[src/rtl/arith_pkg.sv]
// arith_pkg: shared types and width helpers for the arithmetic datapath blocks.
//   state_t : divider control states (IDLE / RUN / DONE)
//   qw(n)   : quotient / remainder / divisor width for operand width n
//   dw(n)   : dividend (product word) width for operand width n
package arith_pkg;

  typedef enum logic [1:0] {
    IDLE = 2'd0,
    RUN  = 2'd1,
    DONE = 2'd2
  } state_t;

  function automatic int unsigned qw(input int unsigned n);
    return n;
  endfunction

  function automatic int unsigned dw(input int unsigned n);
    return 2 * n;
  endfunction

endpackage

[src/rtl/seq_div_step.sv]
// seq_div_step: one combinational restoring-division step.
// Ports:
//   i_r : partial remainder (always < divisor, so N bits suffice)
//   i_q : dividend low bits / quotient shift register
//   i_d : divisor
//   o_r : next partial remainder
//   o_q : next quotient shift register (new quotient bit in LSB)
module seq_div_step #(
  parameter int unsigned N = 4
) (
  input  logic [N-1:0] i_r,
  input  logic [N-1:0] i_q,
  input  logic [N-1:0] i_d,
  output logic [N-1:0] o_r,
  output logic [N-1:0] o_q
);

  logic [N:0] w_t;

  // Shift the next dividend bit into the partial remainder.
  assign w_t = {i_r, i_q[N-1]};

  // When the trial subtract succeeds the true difference is below the
  // divisor, so the low N bits of the modular subtract are exact.
  always_comb begin
    if (w_t >= {1'b0, i_d}) begin
      o_r = w_t[N-1:0] - i_d;
      o_q = {i_q[N-2:0], 1'b1};
    end else begin
      o_r = w_t[N-1:0];
      o_q = {i_q[N-2:0], 1'b0};
    end
  end

endmodule

[src/rtl/seq_div_2nbyn.sv]
// seq_div_2nbyn: iterative restoring divider, 2N-bit dividend by N-bit
// divisor, one quotient bit per clock, valid/ready on both sides.
// Ports:
//   clk, rst            : clock (rising edge), async active-high reset
//   in_valid / in_ready : operand handshake (dividend[2N], divisor[N])
//   out_valid/out_ready : result handshake (quotient[N], remainder[N])
//   div_zero            : divisor was zero (quotient all ones, remainder = dividend low half)
//   ovf                 : quotient would not fit in N bits (quotient all ones, remainder 0)
// Build option: define SEQDIV_BACK2BACK_EN to accept new operands in DONE
// in the same edge the current result is taken.
module seq_div_2nbyn
  import arith_pkg::*;
#(
  parameter int unsigned N = 4
) (
  input  logic           clk,
  input  logic           rst,
  input  logic           in_valid,
  output logic           in_ready,
  input  logic [2*N-1:0] dividend,
  input  logic [N-1:0]   divisor,
  output logic           out_valid,
  input  logic           out_ready,
  output logic [N-1:0]   quotient,
  output logic [N-1:0]   remainder,
  output logic           div_zero,
  output logic           ovf
);

  localparam int unsigned QW = qw(N);
  localparam int unsigned DW = dw(N);
  localparam int unsigned CW = $clog2(N);
  localparam logic [CW-1:0] LAST = CW'(N - 1);

  if (N < 2) begin : g_bad_n
    $error("seq_div_2nbyn: N must be >= 2");
  end

  state_t          r_state, w_state_nxt;
  logic [QW-1:0]   r_rem,   w_rem_nxt;
  logic [QW-1:0]   r_quo,   w_quo_nxt;
  logic [QW-1:0]   r_dvs,   w_dvs_nxt;
  logic [CW-1:0]   r_cnt,   w_cnt_nxt;
  logic            r_dz,    w_dz_nxt;
  logic            r_ovf,   w_ovf_nxt;

  logic [QW-1:0]   w_hi;
  logic [QW-1:0]   w_lo;
  logic [QW-1:0]   w_step_r;
  logic [QW-1:0]   w_step_q;
  logic            w_accept;

  assign w_hi = dividend[DW-1:QW];
  assign w_lo = dividend[QW-1:0];

  // Handshake decode.
`ifdef SEQDIV_BACK2BACK_EN
  assign in_ready = (r_state == IDLE) | ((r_state == DONE) & out_ready);
`else
  assign in_ready = (r_state == IDLE);
`endif
  assign out_valid = (r_state == DONE);
  assign w_accept  = in_valid & in_ready;

  assign quotient  = r_quo;
  assign remainder = r_rem;
  assign div_zero  = r_dz;
  assign ovf       = r_ovf;

  seq_div_step #(.N(QW)) u_step (
    .i_r (r_rem),
    .i_q (r_quo),
    .i_d (r_dvs),
    .o_r (w_step_r),
    .o_q (w_step_q)
  );

  // Next-state and datapath update.
  always_comb begin
    w_state_nxt = r_state;
    w_rem_nxt   = r_rem;
    w_quo_nxt   = r_quo;
    w_dvs_nxt   = r_dvs;
    w_cnt_nxt   = r_cnt;
    w_dz_nxt    = r_dz;
    w_ovf_nxt   = r_ovf;

    case (r_state)
      RUN: begin
        w_rem_nxt = w_step_r;
        w_quo_nxt = w_step_q;
        w_cnt_nxt = r_cnt + CW'(1);
        if (r_cnt == LAST) begin
          w_state_nxt = DONE;
        end
      end
      DONE: begin
        if (out_ready) begin
          w_state_nxt = IDLE;
        end
      end
      default: ;
    endcase

    // Accept overrides: only reachable in IDLE, or in DONE when back-to-back is built in.
    if (w_accept) begin
      w_dvs_nxt = divisor;
      w_cnt_nxt = '0;
      if (divisor == '0) begin
        w_state_nxt = DONE;
        w_dz_nxt    = 1'b1;
        w_ovf_nxt   = 1'b0;
        w_quo_nxt   = '1;
        w_rem_nxt   = w_lo;
      end else if (w_hi >= divisor) begin
        // Upper half not below divisor means the quotient needs more than N bits.
        w_state_nxt = DONE;
        w_dz_nxt    = 1'b0;
        w_ovf_nxt   = 1'b1;
        w_quo_nxt   = '1;
        w_rem_nxt   = '0;
      end else begin
        w_state_nxt = RUN;
        w_dz_nxt    = 1'b0;
        w_ovf_nxt   = 1'b0;
        w_quo_nxt   = w_lo;
        w_rem_nxt   = w_hi;
      end
    end
  end

  // State and datapath registers.
  always_ff @(posedge clk or posedge rst) begin
    if (rst) begin
      r_state <= IDLE;
      r_rem   <= '0;
      r_quo   <= '0;
      r_dvs   <= '0;
      r_cnt   <= '0;
      r_dz    <= 1'b0;
      r_ovf   <= 1'b0;
    end else begin
      r_state <= w_state_nxt;
      r_rem   <= w_rem_nxt;
      r_quo   <= w_quo_nxt;
      r_dvs   <= w_dvs_nxt;
      r_cnt   <= w_cnt_nxt;
      r_dz    <= w_dz_nxt;
      r_ovf   <= w_ovf_nxt;
    end
  end

endmodule

[config.mk]
export PLATFORM = asap7
export DESIGN_NAME = seq_div_2nbyn
export DESIGN_NICKNAME = d
export VERILOG_FILES = /design/src/rtl/arith_pkg.sv /design/src/rtl/seq_div_step.sv /design/src/rtl/seq_div_2nbyn.sv
export SDC_FILE = /design/constraint.sdc
export NUM_CORES = 1
export LEC_CHECK = 0
export BUFFER_PORTS_ARGS = -buffer_cell BUFx2_ASAP7_75t_R
export CORE_MARGIN = 1
export CORE_UTILIZATION = 56
export CORNER = WC
export DETAILED_ROUTE_END_ITERATION = 8
export PLACE_DENSITY = 0.81
export SLEW_MARGIN = 20
export SYNTH_ARGS = -nofsm -noshare
export SYNTH_HDL_FRONTEND = slang
export SYNTH_SLANG_ARGS = --single-unit
[constraint.sdc]
# times in ps, capacitances in fF
create_clock -name clk -period 500 [get_ports clk]
set_input_delay 50 -clock clk [delete_from_list [all_inputs] [get_ports clk]]
set_output_delay 50 -clock clk [all_outputs]
set_load 2 [all_outputs]
==> out/metrics.cfg, run 1 <==
[power]
p_seq_share_pct=44.2
total_leakage_power_uw=0.289
share_clk_of_total_power_pct=42.3
p_int_uw=33.8
pwr-share-comb_pct=13.5
net-switching-power_uw=14.2
vdd.ir_drop.worst_v=0.00214
swShare_pct=29.4
power-per-cell-area_mw_per_mm2=2010

[cts]
cts_buffers=3
clkTransAtPathRegs_ps=50
cts-root-buf=BUFx2_ASAP7_75t_R
holdBufCountCts=0
clkLatencyLatePin_ps=67
cts_sinks=18
cts.repair_timing.setup_buffer_count=0
htreeDepth=1
cts_tree=done
postCtsResizedCells=0
cts_buffer_depth=2

[floorplan]
core_area_um2=33.4
die_w_um=7.92
placementRows=21
io_pins=28
chipHeight_um=7.92
start_util_pct=58.8
design.die.area_um2=62.8

[synthesis]
synthesis.instances=145
ys_dominant_reg_cell=DFFASRHQNx1_ASAP7_75t_R
post_synth_num_cell_types=29
synth_top_cell_by_area=DFFASRHQNx1_ASAP7_75t_R
number_of_warnings_reported_in_the_yosys_synthesis_log=1
synth.cells.most_frequent=INVx1_ASAP7_75t_R (21), DFFASRHQNx1_ASAP7_75t_R (18), NAND2x1_ASAP7_75t_R (13)
netlist_area_um2=19.6
synth_top_area_share_pct=34.7
ys_ff_latch=18
synth.avg_cell_area_um2=0.135
ys_async_sr_fraction_pct=100
synth_top_cells_by_area=DFFASRHQNx1_ASAP7_75t_R (35%), OA21x2_ASAP7_75t_R (6.2%), NAND2x1_ASAP7_75t_R (5.8%), AO21x1_ASAP7_75t_R (5.3%), OA211x2_ASAP7_75t_R (5.3%)
seq_area_frac_synth_pct=34.7
synth_most_common_cell=INVx1_ASAP7_75t_R

[critical_path]
critPathCaptureType=flip-flop
crit_arrival_ps=465
crit_type=flip-flop to flip-flop
worstPathRequired_ps=537
worstSetupStartpointType=flip-flop
worst_path_maximum_fanout=5

[global_route]
first_global_vias=1493
grt_start_max_net_pins=19
groute.usage.overall_pct=8.82
wire_length_of_the_first_global_routing_pass_um=686
grt_overflow_total=0

[sta]
max_freq_mhz=2340
finalHoldViolations=0
timing.hold.ws_ps=11.1
relSlewSlack_pct=56.5
totalNegativeSetupSlack_ps=0
rsz_0062_raised_after_global_routing=no
tightestPinTransition_ps=139
setup-violations-final=0
final.min_clock_period_ps=428
setup_skew_ps=6.30
maxSlewViolCount=0
final_min_period_over_clock_period_pct=85.6

[place]
place_congestion=0.548
placed_cell_areas_um2=23.3
placed_cells_incl_taps=229
detailed_place_hpwl_um=338
place.port_buffers=27

[cells_and_area]
finish.cell_count_without_fillers=236
drive_above_1_share_pct=41.2
multi_input_area_um2=11.2
final_area_um2=24.0
finish.utilization_pct=72.0
area_taken_by_flip_flops_and_latches_um2=6.82
inserted_diodes=0
n_fill_cell=167
area_growth_pct=22.4
num-nets-final=212

[drt]
dr_total_vias=1555
drt_first_pass_iters=2
avgViaCountPerCell=6.59
totalWireLength_um=412
post-route-drc-count=0
highest_layer=M5
routedWlPerCell_um=1.75
drt_iter0_markers=63
routed-wl-m3_um=211
m2Wirelength_um=143
wl_m4_um=46
postRouteAntennaNets=0

[hold_path]
min_path_type=input pin to asynchronous set/reset pin

[run_status]
outcome=complete, no violations

[flow_run]
timing.max_cap.violations=0

==> final timing paths <==
path	startpoint	end	slack, ps	cells after the start
max	r_dvs[1]	remainder[2]	72	6
min	rst	r_cnt[0]	11	3
max reg2reg	r_dvs[1]	remainder[2]	72	6
min reg2reg	div_zero	div_zero	101	2
max in group asynchronous	rst	r_dvs[2]	376	5
min in group clk	out_ready	r_state[1]	18	3
==> power by group through the flow <==
stage | Clock (uW) | Sequential, uW | Combinational (uW)
5_1_grt | 21.5 | 21.3 | 6.82
3_5_place_dp | 0 | 22.1 | 5.83
4_1_cts | 20.7 | 21.4 | 5.83
6_report | 20.4 | 21.3 | 6.51
2_1_floorplan | 0 | 22.1 | 3.20
3_3_place_gp | 0 | 22.1 | 5.68
==> registers in the layout, summed over array words and instances, names as in the netlist <==
name / cells
remainder: 4
r_cnt: 2
div_zero: 1
quotient: 4
r_dvs: 4
ovf: 1
r_state: 2
==> area by class of cell <==
| cell class | instances | area share [%] |
|---|---|---|
| timing repair buffer | 32 | 10.2 |
| tie | 18 | 3.27 |
| clock buffer | 4 | 1.64 |
| sequential | 18 | 28.4 |
| tap | 42 | 5.09 |
| multi-input combinational | 97 | 46.6 |
| inverter | 25 | 4.79 |
==> per-layer routing <==
| layer | up-vias | track usage (%) |
|---|---|---|
| M1 | 584 | - |
| M2 | 836 | 20.4 |
| M3 | 120 | 18.2 |
| M4 | 15 | 2.75 |
| M5 | 0 | 1.71 |
| M6 | 0 | 0 |
| M7 | - | 0 |
==> worst max-delay path, stage by stage (launching register included) <==
cell and delay [ps]:
DFFASRHQNx1_ASAP7_75t_R 117, INVx1_ASAP7_75t_R 49, AND3x1_ASAP7_75t_R 50, OA211x2_ASAP7_75t_R 55
AOI22x1_ASAP7_75t_R 35, OA211x2_ASAP7_75t_R 66, AOI221x1_ASAP7_75t_R 26
==> cell usage in the layout, fill, tap and decap left out, types with 5 or more instances in the layout <==
cell                     count
OA211x2_ASAP7_75t_R          9
DFFASRHQNx1_ASAP7_75t_R     18
OR2x2_ASAP7_75t_R            6
INVx1_ASAP7_75t_R           21
NAND2x1_ASAP7_75t_R         13
BUFx2_ASAP7_75t_R           33
OA21x2_ASAP7_75t_R          12
AND2x2_ASAP7_75t_R           5
AO221x1_ASAP7_75t_R          5
TIEHIx1_ASAP7_75t_R         18
AO21x1_ASAP7_75t_R          12
==> per-stage QoR <==
stage	power (uW)	setup slack, ps
after global routing	49.7	61.3
after detailed placement	27.9	78.4
final	48.3	72.0
after CTS	47.9	74.3
after floorplan	25.3	104
after global placement	27.8	91.8
==> logic make-up (layout without fill, tap and decap cells) <==
kind of cell	count (synthesis)	after routing	share of synthesized area [%]
buf+inv	29	61	7.94
simple gates	36	36	18.1
fa+ha+maj	1	1	1.04
other cells	1	18	0.223
xor+xnor	3	3	2.45
compound gates	57	57	35.5
flops	18	18	34.7
(Power assumes the default switching activity.)
==> inputs of run 2 (changes only) <==
Settings changed: ABC_AREA from default to 1, CORE_UTILIZATION 56 to 55, PLACE_DENSITY 0.81 to 0.8, SETUP_SLACK_MARGIN from default to 20.0.
==> run 2 against run 1 <==
Compared with the run above: cell area is 6.4% lower; largest power group unchanged; sequential power is 31% higher; wire length is 22% lower; critical path type unchanged; first-iteration DRC count is 54% lower; flip-flop and latch count stayed put; non-clock buffer count is 4 lower.
==> out/metrics.cfg, run 2 <==
[sta]
tightestPinTransition_ps=235  ; +95.4 ps
rsz_0062_raised_after_global_routing=no
final_min_period_over_clock_period_pct=89.0  ; +3.4 points
finalHoldViolations=0  ; unchanged
worst_slack_ps=55.1  ; -16.9 ps
totalNegativeSetupSlack_ps=0  ; unchanged
relSlewSlack_pct=26.7  ; -30 points
max_freq_mhz=2250  ; -3.8%
final.min_clock_period_ps=445  ; +16.9 ps
setup-violations-final=0  ; unchanged
maxSlewViolCount=0  ; unchanged
timing.hold.ws_ps=9.80  ; -1.35 ps
setup_skew_ps=5.28  ; -1.01 ps

[drt]
post-route-drc-count=0  ; unchanged
drt_iter0_markers=29  ; -54%
avgViaCountPerCell=5.71  ; -13%
totalWireLength_um=323  ; -22%
highest_layer=M5
m2Wirelength_um=109  ; -24%
dr_total_vias=1330  ; -14%
routed-wl-m3_um=167  ; -21%
routedWlPerCell_um=1.39  ; -21%
postRouteAntennaNets=0  ; unchanged
wl_m4_um=23  ; -50%
drt_first_pass_iters=2  ; unchanged

[cells_and_area]
num-nets-final=210  ; -0.94%
layout.cells.most_common=BUFx2_ASAP7_75t_R
drive_above_1_share_pct=30.4  ; -11 points
layout_common_cells=BUFx2_ASAP7_75t_R (31), INVx1_ASAP7_75t_R (24), DFFASRHQNx1_ASAP7_75t_R (18), TIEHIx1_ASAP7_75t_R (18), AOI21x1_ASAP7_75t_R (17)
finish.cell_count_without_fillers=233  ; -1.3%
area_taken_by_flip_flops_and_latches_um2=6.82  ; unchanged
multi_input_area_um2=9.78  ; -13%
area_growth_pct=21.7
inserted_diodes=0  ; unchanged
n_fill_cell=179  ; +7.2%

[synthesis]
synth_most_common_cell=INVx1_ASAP7_75t_R
synth.avg_cell_area_um2=0.127  ; -5.9%
synth_top_cell_by_area=DFFASRHQNx1_ASAP7_75t_R
ys_dominant_reg_cell=DFFASRHQNx1_ASAP7_75t_R
seq_area_frac_synth_pct=36.9  ; +2.2 points
ys_ff_latch=18  ; unchanged
number_of_warnings_reported_in_the_yosys_synthesis_log=1  ; unchanged
synth_top_area_share_pct=36.9  ; +2.2 points
netlist_area_um2=18.5  ; -5.9%
synth.cells.most_frequent=INVx1_ASAP7_75t_R (24), DFFASRHQNx1_ASAP7_75t_R (18), AOI21x1_ASAP7_75t_R (17)
post_synth_num_cell_types=25  ; -14%
ys_async_sr_fraction_pct=100  ; unchanged
synth_top_cells_by_area=DFFASRHQNx1_ASAP7_75t_R (37%), AOI21x1_ASAP7_75t_R (11%), OAI21x1_ASAP7_75t_R (6.9%), AO21x1_ASAP7_75t_R (6.2%), INVx1_ASAP7_75t_R (5.7%)
synthesis.instances=145  ; unchanged

[power]
total_leakage_power_uw=0.261  ; -9.4%
power-per-cell-area_mw_per_mm2=2140  ; +6.7%
total_power_of_the_final_layout_uw=48.2  ; -0.12%
vdd.ir_drop.worst_v=0.00131  ; -39%

[global_route]
grt_overflow_total=0  ; unchanged
groute.usage.overall_pct=7.23  ; -1.6 points
grt_start_max_net_pins=19  ; unchanged
first_global_vias=1334  ; -11%
wire_length_of_the_first_global_routing_pass_um=562  ; -18%

[critical_path]
crit_type=flip-flop to flip-flop
critPathCaptureType=flip-flop
critPathSlowestCell=DFFASRHQNx1_ASAP7_75t_R
cpLargestDelayFamily=simple AND/OR/NAND/NOR gates
crit_arrival_ps=489  ; +24 ps
worstPathRequired_ps=545  ; +7 ps
worst_path_maximum_fanout=10  ; +5
cp.buffers_inverters=1  ; unchanged
launching_point_of_the_worst_reg2reg_path=r_state[1]
worstSetupStartpoint=r_state[1]
worst_path_cell_chain=AND3x1 -> NOR2x2 -> INVx4 -> AND2x2 -> AO21x2
worstSetupStartpointType=flip-flop
max_stage_delay_ps=124  ; +7 ps

[cts]
clkTransAtPathRegs_ps=46  ; -4 ps
htreeDepth=1  ; unchanged
cts_buffers=3  ; unchanged
cts.repair_timing.setup_buffer_count=0  ; unchanged
holdBufCountCts=0  ; unchanged
cts_sinks=18  ; unchanged
cts_tree=done
clkLatencyLatePin_ps=65  ; -2 ps
cts-root-buf=BUFx2_ASAP7_75t_R
cts_buffer_depth=2  ; unchanged
postCtsResizedCells=0  ; unchanged

[floorplan]
die_w_um=7.80  ; -1.6%
io_pins=28  ; unchanged
placementRows=21  ; unchanged
chipHeight_um=7.80  ; -1.6%
design.die.area_um2=60.8  ; -3.1%
start_util_pct=57.0  ; -1.9 points
core_area_um2=32.5  ; -2.8%

[place]
detailed_place_hpwl_um=277  ; -18%
placed_cells_incl_taps=230  ; +0.44%
place.port_buffers=27  ; unchanged
place_congestion=0.473  ; -14%
detailedPlace.worstSlack_ps=60.5  ; -17.9 ps

[run_status]
outcome=complete, no violations

[flow_run]
timing.max_cap.violations=0  ; unchanged

[hold_path]
min_path_type=input pin to flip-flop
hold_start=divisor[3]

==> run 2: cell count changes in the layout (fill, tap and decap cells not counted), sizes merged, moves of 6 or more <==
| cell | delta |
|---|---|
| NOR2 | +9 |
| AOI21 | +14 |
| INV | +7 |
| OA211 | -9 |
| OAI21 | +8 |
| OR2 | -6 |
| OA21 | -11 |
==> run 2: final timing paths <==
check / to / slack, ps / depth (start not counted)
setup / recovery: r_state[1] / 55 / 5
hold / removal: r_dvs[3] / 10 / 2
setup reg to reg: r_state[1] / 55 / 5
hold reg to reg: r_cnt[1] / 91 / 1
max in group asynchronous: remainder[3] / 414 / 2
min in group asynchronous: ovf / 36 / 2
==> run 2: per-layer routing <==
metal / GRT usage, % / vias to the layer above
M5: 3.20 / 0
M1: - / 527
M3: 16.0 / 68
M2: 14.0 / 713
M4: 1.96 / 22
M7: 0 / -
M6: 0 / 0
==> run 2: layout make-up <==
class                   instances  area share [%]
inverters                      32            7.19
tie cells                      18            3.50
clock buffers                   3           0.972
flip-flops and latches         18            30.3
well taps                      42            5.44
multi-input cells              92            43.5
repair buffers                 28            9.07
==> run 2: logic make-up after synthesis <==
| logic type | synth area share [%] |
|---|---|
| buffers and inverters | 9.94 |
| and+or+nand+nor | 20.0 |
| xor gates and xnor gates | 3.47 |
| other | 0.237 |
| adders and majority gates | 1.10 |
| AOI/OAI and AO/OA | 28.4 |
| DFF | 36.9 |
==> run 2: power by group <==
part	internal [uW]	switching [uW]	leakage, uW	total [uW]
combinational	1.82	3.64	0.204	5.67
sequential	27.9	0	0.0545	27.9
clock	4.86	9.75	0.00283	14.6
==> run 2: metrics by stage <==
step / util [%] / instance area [um^2]
2_1_floorplan: - / 19.2
3_3_place_gp: 68.6 / 22.3
3_5_place_dp: 68.6 / 22.3
4_1_cts: 69.3 / 22.5
5_1_grt: 69.3 / 22.5
6_report: 69.3 / 22.5
